`config.mk`:
```
export PLATFORM = asap7
export DESIGN_NAME = led_scan_ctrl
export DESIGN_NICKNAME = d
export VERILOG_FILES = /design/src/rtl/led_scan_ctrl.sv
export SDC_FILE = /design/constraint.sdc
export NUM_CORES = 1
export LEC_CHECK = 0
export BUFFER_PORTS_ARGS = -buffer_cell BUFx2_ASAP7_75t_R
export CAP_MARGIN = 20
export CORE_MARGIN = 2
export CORE_UTILIZATION = 50
export CORNER = BC
export CTS_BUF_LIST = BUFx16f_ASAP7_75t_R
export CTS_CLUSTER_SIZE = 10
export DETAILED_ROUTE_END_ITERATION = 8
export GPL_ROUTABILITY_DRIVEN = 0
export GPL_TIMING_DRIVEN = 0
export PLACE_DENSITY = 0.78
export SYNTH_ARGS = -nofsm -noshare
export SYNTH_HDL_FRONTEND = slang
export SYNTH_SLANG_ARGS = --single-unit
```
`constraint.sdc`:
```
# times in ps, capacitances in fF
create_clock -name clk -period 760 [get_ports clk]
set_input_delay 190 -clock clk [delete_from_list [all_inputs] [get_ports clk]]
set_output_delay 190 -clock clk [all_outputs]
set_load 0.5 [all_outputs]
```
`src/rtl/led_scan_ctrl.sv`:
```
// led_scan_ctrl: time-multiplexed scan controller for a multi-digit
// 7-segment display with a frame-coherent shadow of the digit nibbles.
// Ports: clk, rst (async, active-high), upd strobe + data_in nibbles,
// lz_en (leading-zero blanking), upd_ack and frame_start pulses,
// dig_sel (active-low digit enables), nib_out (code to the decoder).
// Optional: SCAN_BLINK_EN adds blink_mask and an 8-bit frame counter.
module led_scan_ctrl #(
  parameter int DIGITS  = 8,
  parameter int CLK_DIV = 50000,
  parameter int GUARD   = 16
) (
  input  logic                  clk,
  input  logic                  rst,
  input  logic                  upd,
  input  logic [4*DIGITS-1:0]   data_in,
  input  logic                  lz_en,
`ifdef SCAN_BLINK_EN
  input  logic [DIGITS-1:0]     blink_mask,
`endif
  output logic                  upd_ack,
  output logic                  frame_start,
  output logic [DIGITS-1:0]     dig_sel,
  output logic [3:0]            nib_out
);

  localparam int CW = (CLK_DIV > 1) ? $clog2(CLK_DIV) : 1;
  localparam int IW = (DIGITS > 1) ? $clog2(DIGITS) : 1;

  localparam logic [CW-1:0] CNT_MAX = CW'(CLK_DIV - 1);
  localparam logic [CW-1:0] CNT_GRD = CW'(GUARD);
  localparam logic [IW-1:0] IDX_MAX = IW'(DIGITS - 1);
  localparam logic [3:0]    BLANK   = 4'hA;

  logic [CW-1:0]       cnt;
  logic [IW-1:0]       idx;
  logic                pending;
  logic [4*DIGITS-1:0] pend_data;
  logic [4*DIGITS-1:0] shadow;

  logic                tick;
  logic                boundary;
  logic                commit;
  logic [DIGITS-1:0]   sel_n;
  logic [DIGITS-1:0]   zfrom;
  logic                run;
  logic                sup;
  logic [3:0]          cur;
  logic [3:0]          code;

`ifdef SCAN_BLINK_EN
  logic [7:0]          fcnt;
`endif

  assign tick     = (cnt == CNT_MAX);
  assign boundary = tick && (idx == IDX_MAX);
  assign commit   = boundary && (pending || upd);

  always_comb begin
    sel_n = ~(DIGITS'(1) << idx);
  end

  // zfrom[i]: nibbles i..DIGITS-1 of the shadow are all zero
  always_comb begin
    run   = 1'b1;
    zfrom = '0;
    cur   = BLANK;
    sup   = 1'b0;
    for (int i = DIGITS - 1; i >= 0; i--) begin
      run      = run & (shadow[4*i +: 4] == 4'h0);
      zfrom[i] = run;
    end
    for (int i = 0; i < DIGITS; i++) begin
      if (idx == IW'(i)) begin
        cur = shadow[4*i +: 4];
        sup = (i != 0) && zfrom[i];
      end
    end
    code = cur;
`ifdef SCAN_BLINK_EN
    if (fcnt[7] && blink_mask[idx]) code = BLANK;
`endif
    if (lz_en && sup) code = BLANK;
  end

  always_ff @(posedge clk or posedge rst) begin
    if (rst) begin
      cnt         <= '0;
      idx         <= '0;
      pending     <= 1'b0;
      pend_data   <= '0;
      shadow      <= {DIGITS{BLANK}};
      upd_ack     <= 1'b0;
      frame_start <= 1'b0;
      dig_sel     <= '1;
      nib_out     <= BLANK;
    end else begin
      cnt <= tick ? '0 : cnt + CW'(1);
      if (tick) idx <= (idx == IDX_MAX) ? '0 : idx + IW'(1);

      if (upd) pend_data <= data_in;
      // a strobe landing on the boundary bypasses the pending copy
      if (commit) begin
        shadow  <= upd ? data_in : pend_data;
        pending <= 1'b0;
      end else if (upd) begin
        pending <= 1'b1;
      end

      upd_ack     <= commit;
      frame_start <= boundary;

      if (cnt >= CNT_GRD) begin
        dig_sel <= sel_n;
        nib_out <= code;
      end else begin
        dig_sel <= '1;
        nib_out <= BLANK;
      end
    end
  end

`ifdef SCAN_BLINK_EN
  always_ff @(posedge clk or posedge rst) begin
    if (rst) fcnt <= '0;
    else if (boundary) fcnt <= fcnt + 8'd1;
  end
`endif

endmodule

```
; Word level (Yosys, flattened, before mapping)
; Cells that the tools add are included.
[totals]
out_inout_bits = 14
in_bits = 36
ff_bits = 98
word_cells = 64
[op_classes]
bitwise_logic = 7
shift = 1
muxes = 23
n_lt_le_gt_ge = 1
reduce_logical = 13
eq_ne = 8
add_sub_neg = 2
[ops]
columns = op, n
row1 = $mux 4, 10
row2 = $mux 32, 1
row3 = $logic_not 4->1, 7
row4 = $add 16x1->16 const B, 1
row5 = $eq 16x16->1 const B, 1
row6 = $ge 16x5->1 const B, 1
row7 = $mux 16, 1
row8 = $eq 3x3->1 const B, 4
row9 = $mux 1, 9
row10 = $mux 8, 1
row11 = $not 8->8, 1
row12 = $shl 1x3->8 const A, 1
row13 = $and 1x1->1, 6
row14 = $eq 3x2->1 const B, 2
row15 = $add 3x1->3 const B, 1
row16 = $eq 3x1->1 const B, 1
row17 = $logic_and 1x1->1, 3
row18 = $logic_not 3->1, 1
row19 = $mux 3, 1
row20 = $reduce_bool 2->1, 1
row21 = $logic_or 1x1->1, 1

; Logic depth before layout (Yosys ltp)
; Gate-level depths: netlist of the first run.
[depth]
word_depth = 17
mapped_depth = 8
mapped_depth_nobuf = 5

; Least setup slack after synthesis of the first run
; Ideal clock, no wire load.
[synth_path]
kind = input to register
start = input upd
end = register shadow[25]
arrival_time_ps = 299.6
setup_slack_ps = 445.8
setup_time_ps = 14.6
t_required_ps = 745.4
path_buffers = 2
cell_stages = 7
path_cell_list = INVx1 > AO21x1 > OR4x1 > BUFx6f > BUFx12f > NAND2x1 > OA21x2
[synth_between]
elab_chain_len = 2
word_cells_on_any_way = 3
cone_classes = mux (1) / reduce/logical (2)
[synth_lines]
columns = element, line
row1 = "start, declared", 14  ; input logic upd,
row2 = $logic_or 1x1->1, 56  ; assign commit = boundary && (pending || upd);
row3 = $logic_and 1x1->1, 56
row4 = "end signal, assigned", 91  ; shadow <= {DIGITS{BLANK}};
row5 = "end signal, assigned", 103  ; shadow <= upd ? data_in : pend_data;
row6 = "end, declared", 38  ; logic [4*DIGITS-1:0] shadow;
; Several ways; a longest one is shown, not always the timed one.
; A chain may end at the register's enable or synchronous reset.

; Worst setup path after layout of the first run
[layout_path]
start = input upd
end = register shadow[21]
; Same word-level chain as after synthesis.

==> flow_summary.yaml, run 1 <==
critical_path:
  ff2ff_setup_slack_ps: 529
  critPathCaptureType: "register"
  crit_end: "shadow[21]"
  cp-startpoint: "upd"
  crit_buf_inv: 4
  start_kind: "primary input"
  slowest_delay_ps: 30
  path_delay_family: "buffers and inverters"
  crit_cells: 8
  reg2reg_to: "shadow[21]"
  r2r_cells: 8
  arrival_ps: 324
  critPathMaxFanout: 10
  cp.required_ps: 781
  crit_type: "in2reg"
  r2r_start: "idx[1]"
  critPathSlowestCell: "OR4x1"
  crit_chain: "BUFx2, INVx1, AO21x1, OR4x1, BUFx6f, BUFx12f, NAND2x1, OA21x2"
synth:
  ys.flop_type: "DFFASRHQNx1"
  synth-seq-area-share_pct: 55.6
  syn_area_um2: 66.8
  synth_cells: 412
  ys_warn_count: 1
  synth-async-reset-ratio_pct: 100
  synth.avg_cell_area_um2: 0.162
  synth.distinct_cells: 36
  synth-seq-cells: 98
drt:
  antenna_left: 0
  drt_iter0_markers: 139
  dr_wl_m3_um: 618
  vias_per_cell: 6.39
  num_vias: 4215
  detail_route.wl_per_cell_um: 1.86
  drc_errors: 0
  routed_wl_mm: 1.23
  dr_wl_m4_um: 115
  dr.pass1.iters: 4
  wl_m2_um: 441
clock_network:
  clockBufferDepth: 2
  h-tree-depth: 3
  clock-sinks: 98
  post_cts_resized: 0
  postCtsSetupBuffers: 0
  clk_pin_slew_ps: 9
  clk_latency_ps: 39
  hold_buffers: 0
  ctsRootBufferMaster: "BUFx16f"
  tritoncts: "built"
  cts_inserted_buffers: 9
floorplan:
  core_um2: 130
  die_area_um2: 242
  rows: 42
  die_h_um: 15.6
  initial_core_util_pct: 51.3
  die_x_um: 15.6
  io_pins: 50
timing:
  finalClockSkew_ps: 4.90
  fmax_ghz: 3.30
  max_slew_margin_pct: 68.9
  setup_tns_ps: 0
  finalHoldViolCount: 0
  holdWs_ps: 41.0
  setup_viol: 0
  slew_violations: 0
  rsz0062_at_grt: "no"
  period_share_pct: 39.8
  period_minus_slack_ps: 303
  tightestPinTransition_ps: 99.6
status:
  outcome: "complete, no violations"
power:
  leakagePower_nw: 41.4
  worst_ir_drop_vdd_v: 0.00218
  internal-power_w: 0.000291
  switching_share_pct: 26.5
  powerDensity_mw_per_mm2: 4880
  p_seq_share_pct: 42.5
  p_switching_w: 0.000105
  clockPowerShare_pct: 47.2
  combPwrFrac_pct: 10.4
placement:
  dp_hpwl_um: 937
  numPortBuffers: 49
  dp_cells: 644
cells_and_area:
  seq_area_um2: 37.1
  fillers: 666
  multi_input_area_um2: 25.5
  fin_cells: 660
  layout-drive-gt1-share_pct: 29.9
  nets: 607
  antenna_cells: 0
  syn2layout_area_growth_pct: 21.3
  final_cell_mix: "DFFASRHQNx1 (98), TIEHIx1 (98), BUFx2 (62)"
global_route:
  grt_pass1_vias: 4005
  grtUsageTotal_pct: 6.30
  grt_pass1_wl_mm: 2.01
  grt-ovfl-total: 0
  grt_max_degree: 39
worst_hold_path:
  min-delay-start: "cnt[0]"
  hp-class: "reg2reg"
flow_run:
  maxCapViolCount: 0
-- power groups by stage --
stage / Clock, W / Sequential, W / Combinational [W]
after floorplan: 0 / 0.000171 / 0.0000315
after global placement: 0 / 0.000172 / 0.0000386
after detailed placement: 0 / 0.000171 / 0.0000407
after CTS: 0.000188 / 0.000168 / 0.0000409
after global routing: 0.000194 / 0.000168 / 0.0000434
final: 0.000187 / 0.000168 / 0.0000410
-- logic make-up after synthesis --
| kind of cell | count (synthesis) | synth area share [%] |
|---|---|---|
| other | 1 | 0.0654 |
| XOR/XNOR | 11 | 2.64 |
| flip-flops | 98 | 55.6 |
| AO/OA/AOI/OAI | 95 | 14.8 |
| buffers and inverters | 56 | 6.26 |
| AND/OR/NAND/NOR | 151 | 20.7 |
-- per-layer routing --
layer,global-route usage [%],part of all wire (%),up-vias
M7,0,0,-
M6,0,0,0
M5,2.48,4.4,0
M4,1.97,9.4,38
M3,12.4,50,226
M2,14.0,36,2361
M1,-,-,1590
-- area by class of cell --
type | count | area share [%]
Sequential cell | 98 | 45.8
Multi-Input combinational cell | 257 | 31.4
Tie cell | 98 | 5.28
Timing Repair Buffer | 51 | 5.20
Clock buffer | 9 | 3.56
Buffer | 24 | 3.43
Tap cell | 84 | 3.02
Inverter | 32 | 1.74
Clock inverter | 7 | 0.557
-- synthesized netlist by cell type, types with 3 or more instances --
cell / n / share of area (%)
AND3x1: 5 / 0.65
OR2x2: 9 / 1.2
OR3x1: 18 / 2.4
NAND2x1: 45 / 5.9
OAI21x1: 3 / 0.52
BUFx12f: 3 / 1.2
AO21x1: 37 / 4.8
OA21x2: 36 / 5.5
NAND3x1: 3 / 0.72
NOR2x1: 40 / 5.2
AND4x1: 4 / 0.61
OA22x2: 3 / 0.65
DFFASRHQNx1: 98 / 56
OR4x1: 8 / 1.2
BUFx2: 13 / 1.4
XNOR2x2: 3 / 0.72
BUFx6f: 6 / 1.3
OA211x2: 4 / 0.70
AND5x1: 4 / 0.70
AND2x2: 11 / 1.4
INVx1: 32 / 2.1
XOR2x2: 8 / 1.9
-- flip-flops by register name, indices dropped and copies added (netlist names), 3 cells and up --
signal / count
shadow: 32
cnt: 16
nib_out: 4
pend_data: 32
dig_sel: 8
idx: 3
-- through the flow --
step / utilization (%) / setup slack, ps / cell area (um^2) / power [W]
after floorplan: - / 285 / 71.1 / 0.000202
after global placement: 59.1 / 216 / 77.1 / 0.000211
after detailed placement: 59.6 / 424 / 77.8 / 0.000211
after CTS: 62.2 / 461 / 81.1 / 0.000397
after global routing: 62.2 / 457 / 81.1 / 0.000406
final: 62.2 / 457 / 81.1 / 0.000396
-- how the worst min path moves through the flow --
stage / end / slack [ps] / cells after the start
floorplan: cnt[0] / 40 / 0
global route: cnt[0] / 42 / 0
CTS: cnt[0] / 41 / 0
global placement: cnt[0] / 42 / 0
detailed placement: cnt[0] / 43 / 0
finish: cnt[0] / 41 / 0
-- worst reg2reg max path: stages, from the launching register on --
cell	delay (ps)
DFFASRHQNx1	42
BUFx6f	18
OR3x2	36
AO21x1	24
OR4x1	30
BUFx6f	18
BUFx12f	18
NAND2x1	11
OA21x2	18
(Power assumes the default switching activity.)
==> run 2: changes to the inputs <==
--- a/config.mk
+++ b/config.mk
@@ -15,7 +15,7 @@
 export DETAILED_ROUTE_END_ITERATION = 8
 export GPL_ROUTABILITY_DRIVEN = 0
 export GPL_TIMING_DRIVEN = 0
-export PLACE_DENSITY = 0.78
+export PLACE_DENSITY = 0.81
 export SYNTH_ARGS = -nofsm -noshare
 export SYNTH_HDL_FRONTEND = slang
 export SYNTH_SLANG_ARGS = --single-unit
==> constraint.sdc (replaced) <==
# times in ps, capacitances in fF
create_clock -name clk -period 255 [get_ports clk]
set_input_delay 63.75 -clock clk [delete_from_list [all_inputs] [get_ports clk]]
set_output_delay 63.75 -clock clk [all_outputs]
set_load 0.5 [all_outputs]
==> run 2 against run 1 <==
Register-to-register slack worse by 510 ps. Non-clock buffer count is the same. Critical endpoint is now shadow[25]. Combinational power increased to 3.0 times the previous value. Die area unchanged. Final area rose by 0.13%. Largest power group unchanged. Clock power rose to 3.1 times the previous value. First-iteration DRC count down 29%. Clock skew fell by 0.33 ps. Wire length is 2.0% lower. Critical path type is now reg2reg.
==> flow_summary.yaml, run 2 (synthesized netlist as in run 1, its figures left out) <==
status:
  outcome: "complete, no violations"
cells_and_area:
  final_cell_mix: "DFFASRHQNx1 (98), TIEHIx1 (98), BUFx2 (62)"
  finalInstanceArea_um2: 81.2
  antenna_cells: 0
  nets: 607
  layout-drive-gt1-share_pct: 29.7
  syn2layout_area_growth_pct: 21.5
  fin_cells: 660
  reg_top3: "pend_data x32, shadow x32, cnt x16"
  fillers: 649
clock_network:
  post_cts_resized: 0
  clockBufferDepth: 2
  h-tree-depth: 3
  hold_buffers: 0
  postCtsSetupBuffers: 0
  clk_latency_ps: 39
  clock-sinks: 98
  tritoncts: "built"
  cts_inserted_buffers: 9
  ctsRootBufferMaster: "BUFx16f"
  clk_pin_slew_ps: 11
critical_path:
  r2r_start: "idx[1]"
  cp.required_ps: 278
  crit_type: "reg2reg"
  reg2reg_to: "shadow[25]"
  crit_chain: "BUFx6f, OR3x2, AO21x1, OR4x1, BUFx6f, BUFx12f, NAND2x1, OA21x2"
  slowest_delay_ps: 42
  critPathMaxFanout: 10
  path_delay_family: "simple AND/OR/NAND/NOR gates"
  start_kind: "register"
  critPathSlowestCell: "DFFASRHQNx1"
  path_common_cell: "BUFx6f"
  crit_buf_inv: 3
  r2r_cells: 8
  ff2ff_setup_slack_ps: 24
  arrival_ps: 254
  critPathCaptureType: "register"
flow_run:
  maxCapViolCount: 0
drt:
  drc_errors: 0
  antenna_left: 0
  routed_wl_mm: 1.20
  dr.pass1.iters: 4
  detail_route.wl_per_cell_um: 1.82
  num_vias: 4271
  vias_per_cell: 6.47
  drt_iter0_markers: 98
placement:
  place_area_um2: 77.8
  numPortBuffers: 49
  dp_hpwl_um: 922
  dp_cells: 644
  detailedPlace.worstSlack_ps: 29.7
power:
  powerDensity_mw_per_mm2: 14700
  leakagePower_nw: 41.5
  worst_ir_drop_vdd_v: 0.00722
timing:
  holdWs_ps: 39.0
  setup_viol: 0
  finalHoldViolCount: 0
  max_slew_margin_pct: 70.4
  setup_tns_ps: 0
  fmax_ghz: 4.32
  setup_slack_ps: 23.6
  finalClockSkew_ps: 4.57
  tightestPinTransition_ps: 94.9
  rsz0062_at_grt: "no"
  period_minus_slack_ps: 231
  slew_violations: 0
  period_share_pct: 90.8
floorplan:
  die_x_um: 15.6
  rows: 42
  die_area_um2: 242
  core_um2: 130
  initial_core_util_pct: 51.3
  die_h_um: 15.6
  io_pins: 50
worst_hold_path:
  hp-class: "in2reg"
  hold_path_depth: 2
  min_to: "pend_data[16]"
  min-delay-start: "data_in[16]"
global_route:
  grt_pass1_vias: 3977
  grt-ovfl-total: 0
  grtUsageTotal_pct: 6.12
  grt_pass1_wl_mm: 1.97
  grt_max_degree: 41
-- run 2: cell types whose count changed in the layout (fill, tap and decap cells not counted) --
| cell | delta |
|---|---|
| INVx2 | -4 |
| INVx1 | +1 |
| INVx5 | +2 |
| INVx4 | +1 |
-- run 2: worst max-delay path by stage --
stage	startpoint	depth (start not counted)	slack (ps)	end
global route	idx[1]	8	19	shadow[2]
finish	idx[1]	8	24	shadow[25]
global placement	rst	2	-2	shadow[27]
floorplan	cnt[0]	6	39	cnt[14]
detailed placement	cnt[0]	6	30	cnt[14]
CTS	cnt[0]	6	26	cnt[14]
-- run 2: final cells by class --
type	instances	area (um^2)	area share, %
buffer	24	2.78	3.43
inverter	32	1.41	1.74
clock buffer	9	2.89	3.55
tap	84	2.45	3.02
clock inverter	7	0.554	0.682
sequential	98	37.1	45.7
multi-input combinational	257	25.5	31.4
tie	98	4.29	5.28
timing repair buffer	51	4.21	5.19
-- run 2: layer usage --
layer / track usage, % / routed length, um
M2: 14.6 / 463
M3: 12.0 / 587
M4: 1.84 / 119
M5: 1.50 / 34
M6: 0 / 0
M7: 0 / 0
-- run 2: stage by stage --
step                      total power, W  util (%)
final                            0.00120      62.3
after global placement          0.000626      59.1
after floorplan                 0.000600         -
after global routing             0.00122      62.3
after detailed placement        0.000630      59.6
after CTS                        0.00120      62.3
-- run 2: power by group --
| part | total [W] | leakage [nW] | internal, W | switching [W] |
|---|---|---|---|---|
| Combinational | 0.000122 | 26.7 | 0.0000578 | 0.0000644 |
| Clock | 0.000572 | 3.33 | 0.000335 | 0.000237 |
| Sequential | 0.000501 | 11.5 | 0.000479 | 0.0000220 |
==> run 3: changes to the inputs <==
--- a/config.mk
+++ b/config.mk
@@ -10,7 +10,6 @@
 export CORE_MARGIN = 2
 export CORE_UTILIZATION = 50
 export CORNER = BC
-export CTS_BUF_LIST = BUFx16f_ASAP7_75t_R
 export CTS_CLUSTER_SIZE = 10
 export DETAILED_ROUTE_END_ITERATION = 8
 export GPL_ROUTABILITY_DRIVEN = 0
==> run 3 against run 2 <==
Sequential share of layout area rose by 1.1 points. Total power shrank 22%. Largest power group is now sequential cells. Worst hold slack worse by 14 ps. Die area is the same. Setup slack worse by 0.66 ps. Wire length down 1.0%. Final cell count unchanged. Critical endpoint unchanged. Utilization is 1.4 points lower. Non-clock buffer count unchanged. Final area decreased by 2.2%.
==> flow_summary.yaml, run 3 (synthesized netlist as in run 1, its figures left out) <==
status:
  outcome: "complete, no violations"
placement:
  numPortBuffers: 49
  dp_hpwl_um: 922
  detailedPlace.worstSlack_ps: 29.7
floorplan:
  initial_core_util_pct: 51.3
  rows: 42
  die_h_um: 15.6
  die_x_um: 15.6
  io_pins: 50
  die_area_um2: 242
  core_um2: 130
drt:
  vias_per_cell: 6.39
  num_vias: 4215
  drc_errors: 0
  detail_route.wl_per_cell_um: 1.81
  routed_wl_mm: 1.19
  antenna_left: 0
  dr.pass1.iters: 4
  drt_iter0_markers: 102
critical_path:
  critPathMaxFanout: 10
  path_common_cell: "BUFx6f"
  critPathSlowestCell: "DFFASRHQNx1"
  cp.required_ps: 290
  r2r_cells: 8
  r2r_start: "idx[1]"
  start_kind: "register"
  slowest_delay_ps: 45
  crit_type: "reg2reg"
  crit_end: "shadow[25]"
  arrival_ps: 267
  crit_chain: "BUFx6f, OR3x2, AO21x1, OR4x1, BUFx6f, BUFx12f, NAND2x1, OA21x2"
  ff2ff_setup_slack_ps: 23
  reg2reg_to: "shadow[25]"
  cp-startpoint: "idx[1]"
  critPathCaptureType: "register"
clock_network:
  clock-sinks: 98
  hold_buffers: 0
  post_cts_resized: 0
  clk_pin_slew_ps: 23
  clk_latency_ps: 50
  h-tree-depth: 3
  postCtsSetupBuffers: 0
  tritoncts: "built"
  ctsRootBufferMaster: "BUFx4"
  clockBufferDepth: 2
  cts_inserted_buffers: 9
global_route:
  grt_max_degree: 41
  grt-ovfl-total: 0
  grt_pass1_vias: 3948
  grtUsageTotal_pct: 6.08
  grt_pass1_wl_mm: 1.95
cells_and_area:
  reg_top3: "pend_data x32, shadow x32, cnt x16"
  syn2layout_area_growth_pct: 18.8
  layout-drive-gt1-share_pct: 29.9
  fillers: 656
  final_cell_mix: "DFFASRHQNx1 (98), TIEHIx1 (98), BUFx2 (63)"
  nets: 607
  antenna_cells: 0
  postLayoutCoreUtil_pct: 60.9
power:
  powerDensity_mw_per_mm2: 11800
  worst_ir_drop_vdd_v: 0.00430
  leakagePower_nw: 39.4
  power_w: 0.000938
timing:
  finalClockSkew_ps: 4.88
  slew_violations: 0
  setup_slack_ps: 22.9
  fmax_ghz: 4.31
  setup_viol: 0
  holdWs_ps: 24.8
  finalHoldViolCount: 0
  max_slew_margin_pct: 70.9
  tightestPinTransition_ps: 93.2
  rsz0062_at_grt: "no"
  period_minus_slack_ps: 232
  period_share_pct: 91.0
flow_run:
  maxCapViolCount: 0
worst_hold_path:
  hp-class: "in2reg"
  min-delay-start: "data_in[16]"
==> run 3: layer usage <==
layer	routed length, um	track usage [%]
M2	452	14.3
M3	581	11.8
M4	120	1.94
M5	37	1.78
M6	0	0
M7	0	0
==> run 3: worst min path at each step <==
stage | endpoint | depth (start not counted)
finish | pend_data[16] | 2
global route | pend_data[9] | 2
CTS | pend_data[23] | 2
detailed placement | cnt[0] | 0
global placement | cnt[0] | 0
floorplan | cnt[0] | 0
==> run 3: area by class of cell <==
| class | count | area, um^2 | area share [%] |
|---|---|---|---|
| tie cells | 98 | 4.29 | 5.40 |
| repair buffers | 51 | 4.21 | 5.31 |
| well taps | 84 | 2.45 | 3.09 |
| clock inverters | 5 | 0.452 | 0.569 |
| clock buffers | 11 | 1.17 | 1.47 |
| plain buffers | 24 | 2.78 | 3.51 |
| flip-flops and latches | 98 | 37.1 | 46.8 |
| inverters | 32 | 1.41 | 1.78 |
| multi-input cells | 257 | 25.5 | 32.1 |
==> run 3: stage by stage <==
step           instances  TNS, ps  cell area [um^2]
5_1_grt              660        0              79.4
4_1_cts              660        0              79.4
2_1_floorplan        509        0              71.1
3_3_place_gp         642    -16.7              77.1
6_report             660        0              79.4
3_5_place_dp         644        0              77.8
==> run 3: report_power, final <==
group / total (W) / switching (W) / internal, W
Clock: 0.000320 / 0.000200 / 0.000121
Sequential: 0.000495 / 0.0000220 / 0.000474
Combinational: 0.000122 / 0.0000642 / 0.0000578
Total: 0.000938 / 0.000286 / 0.000652
==> run 3: worst max-delay path: cells and delay by family (launching register included) <==
kind                   cells  cell delay, ps
AOI/OAI and AO/OA          2              40
buffers and inverters      3              54
DFF                        1              45
and+or+nand+nor            3              73
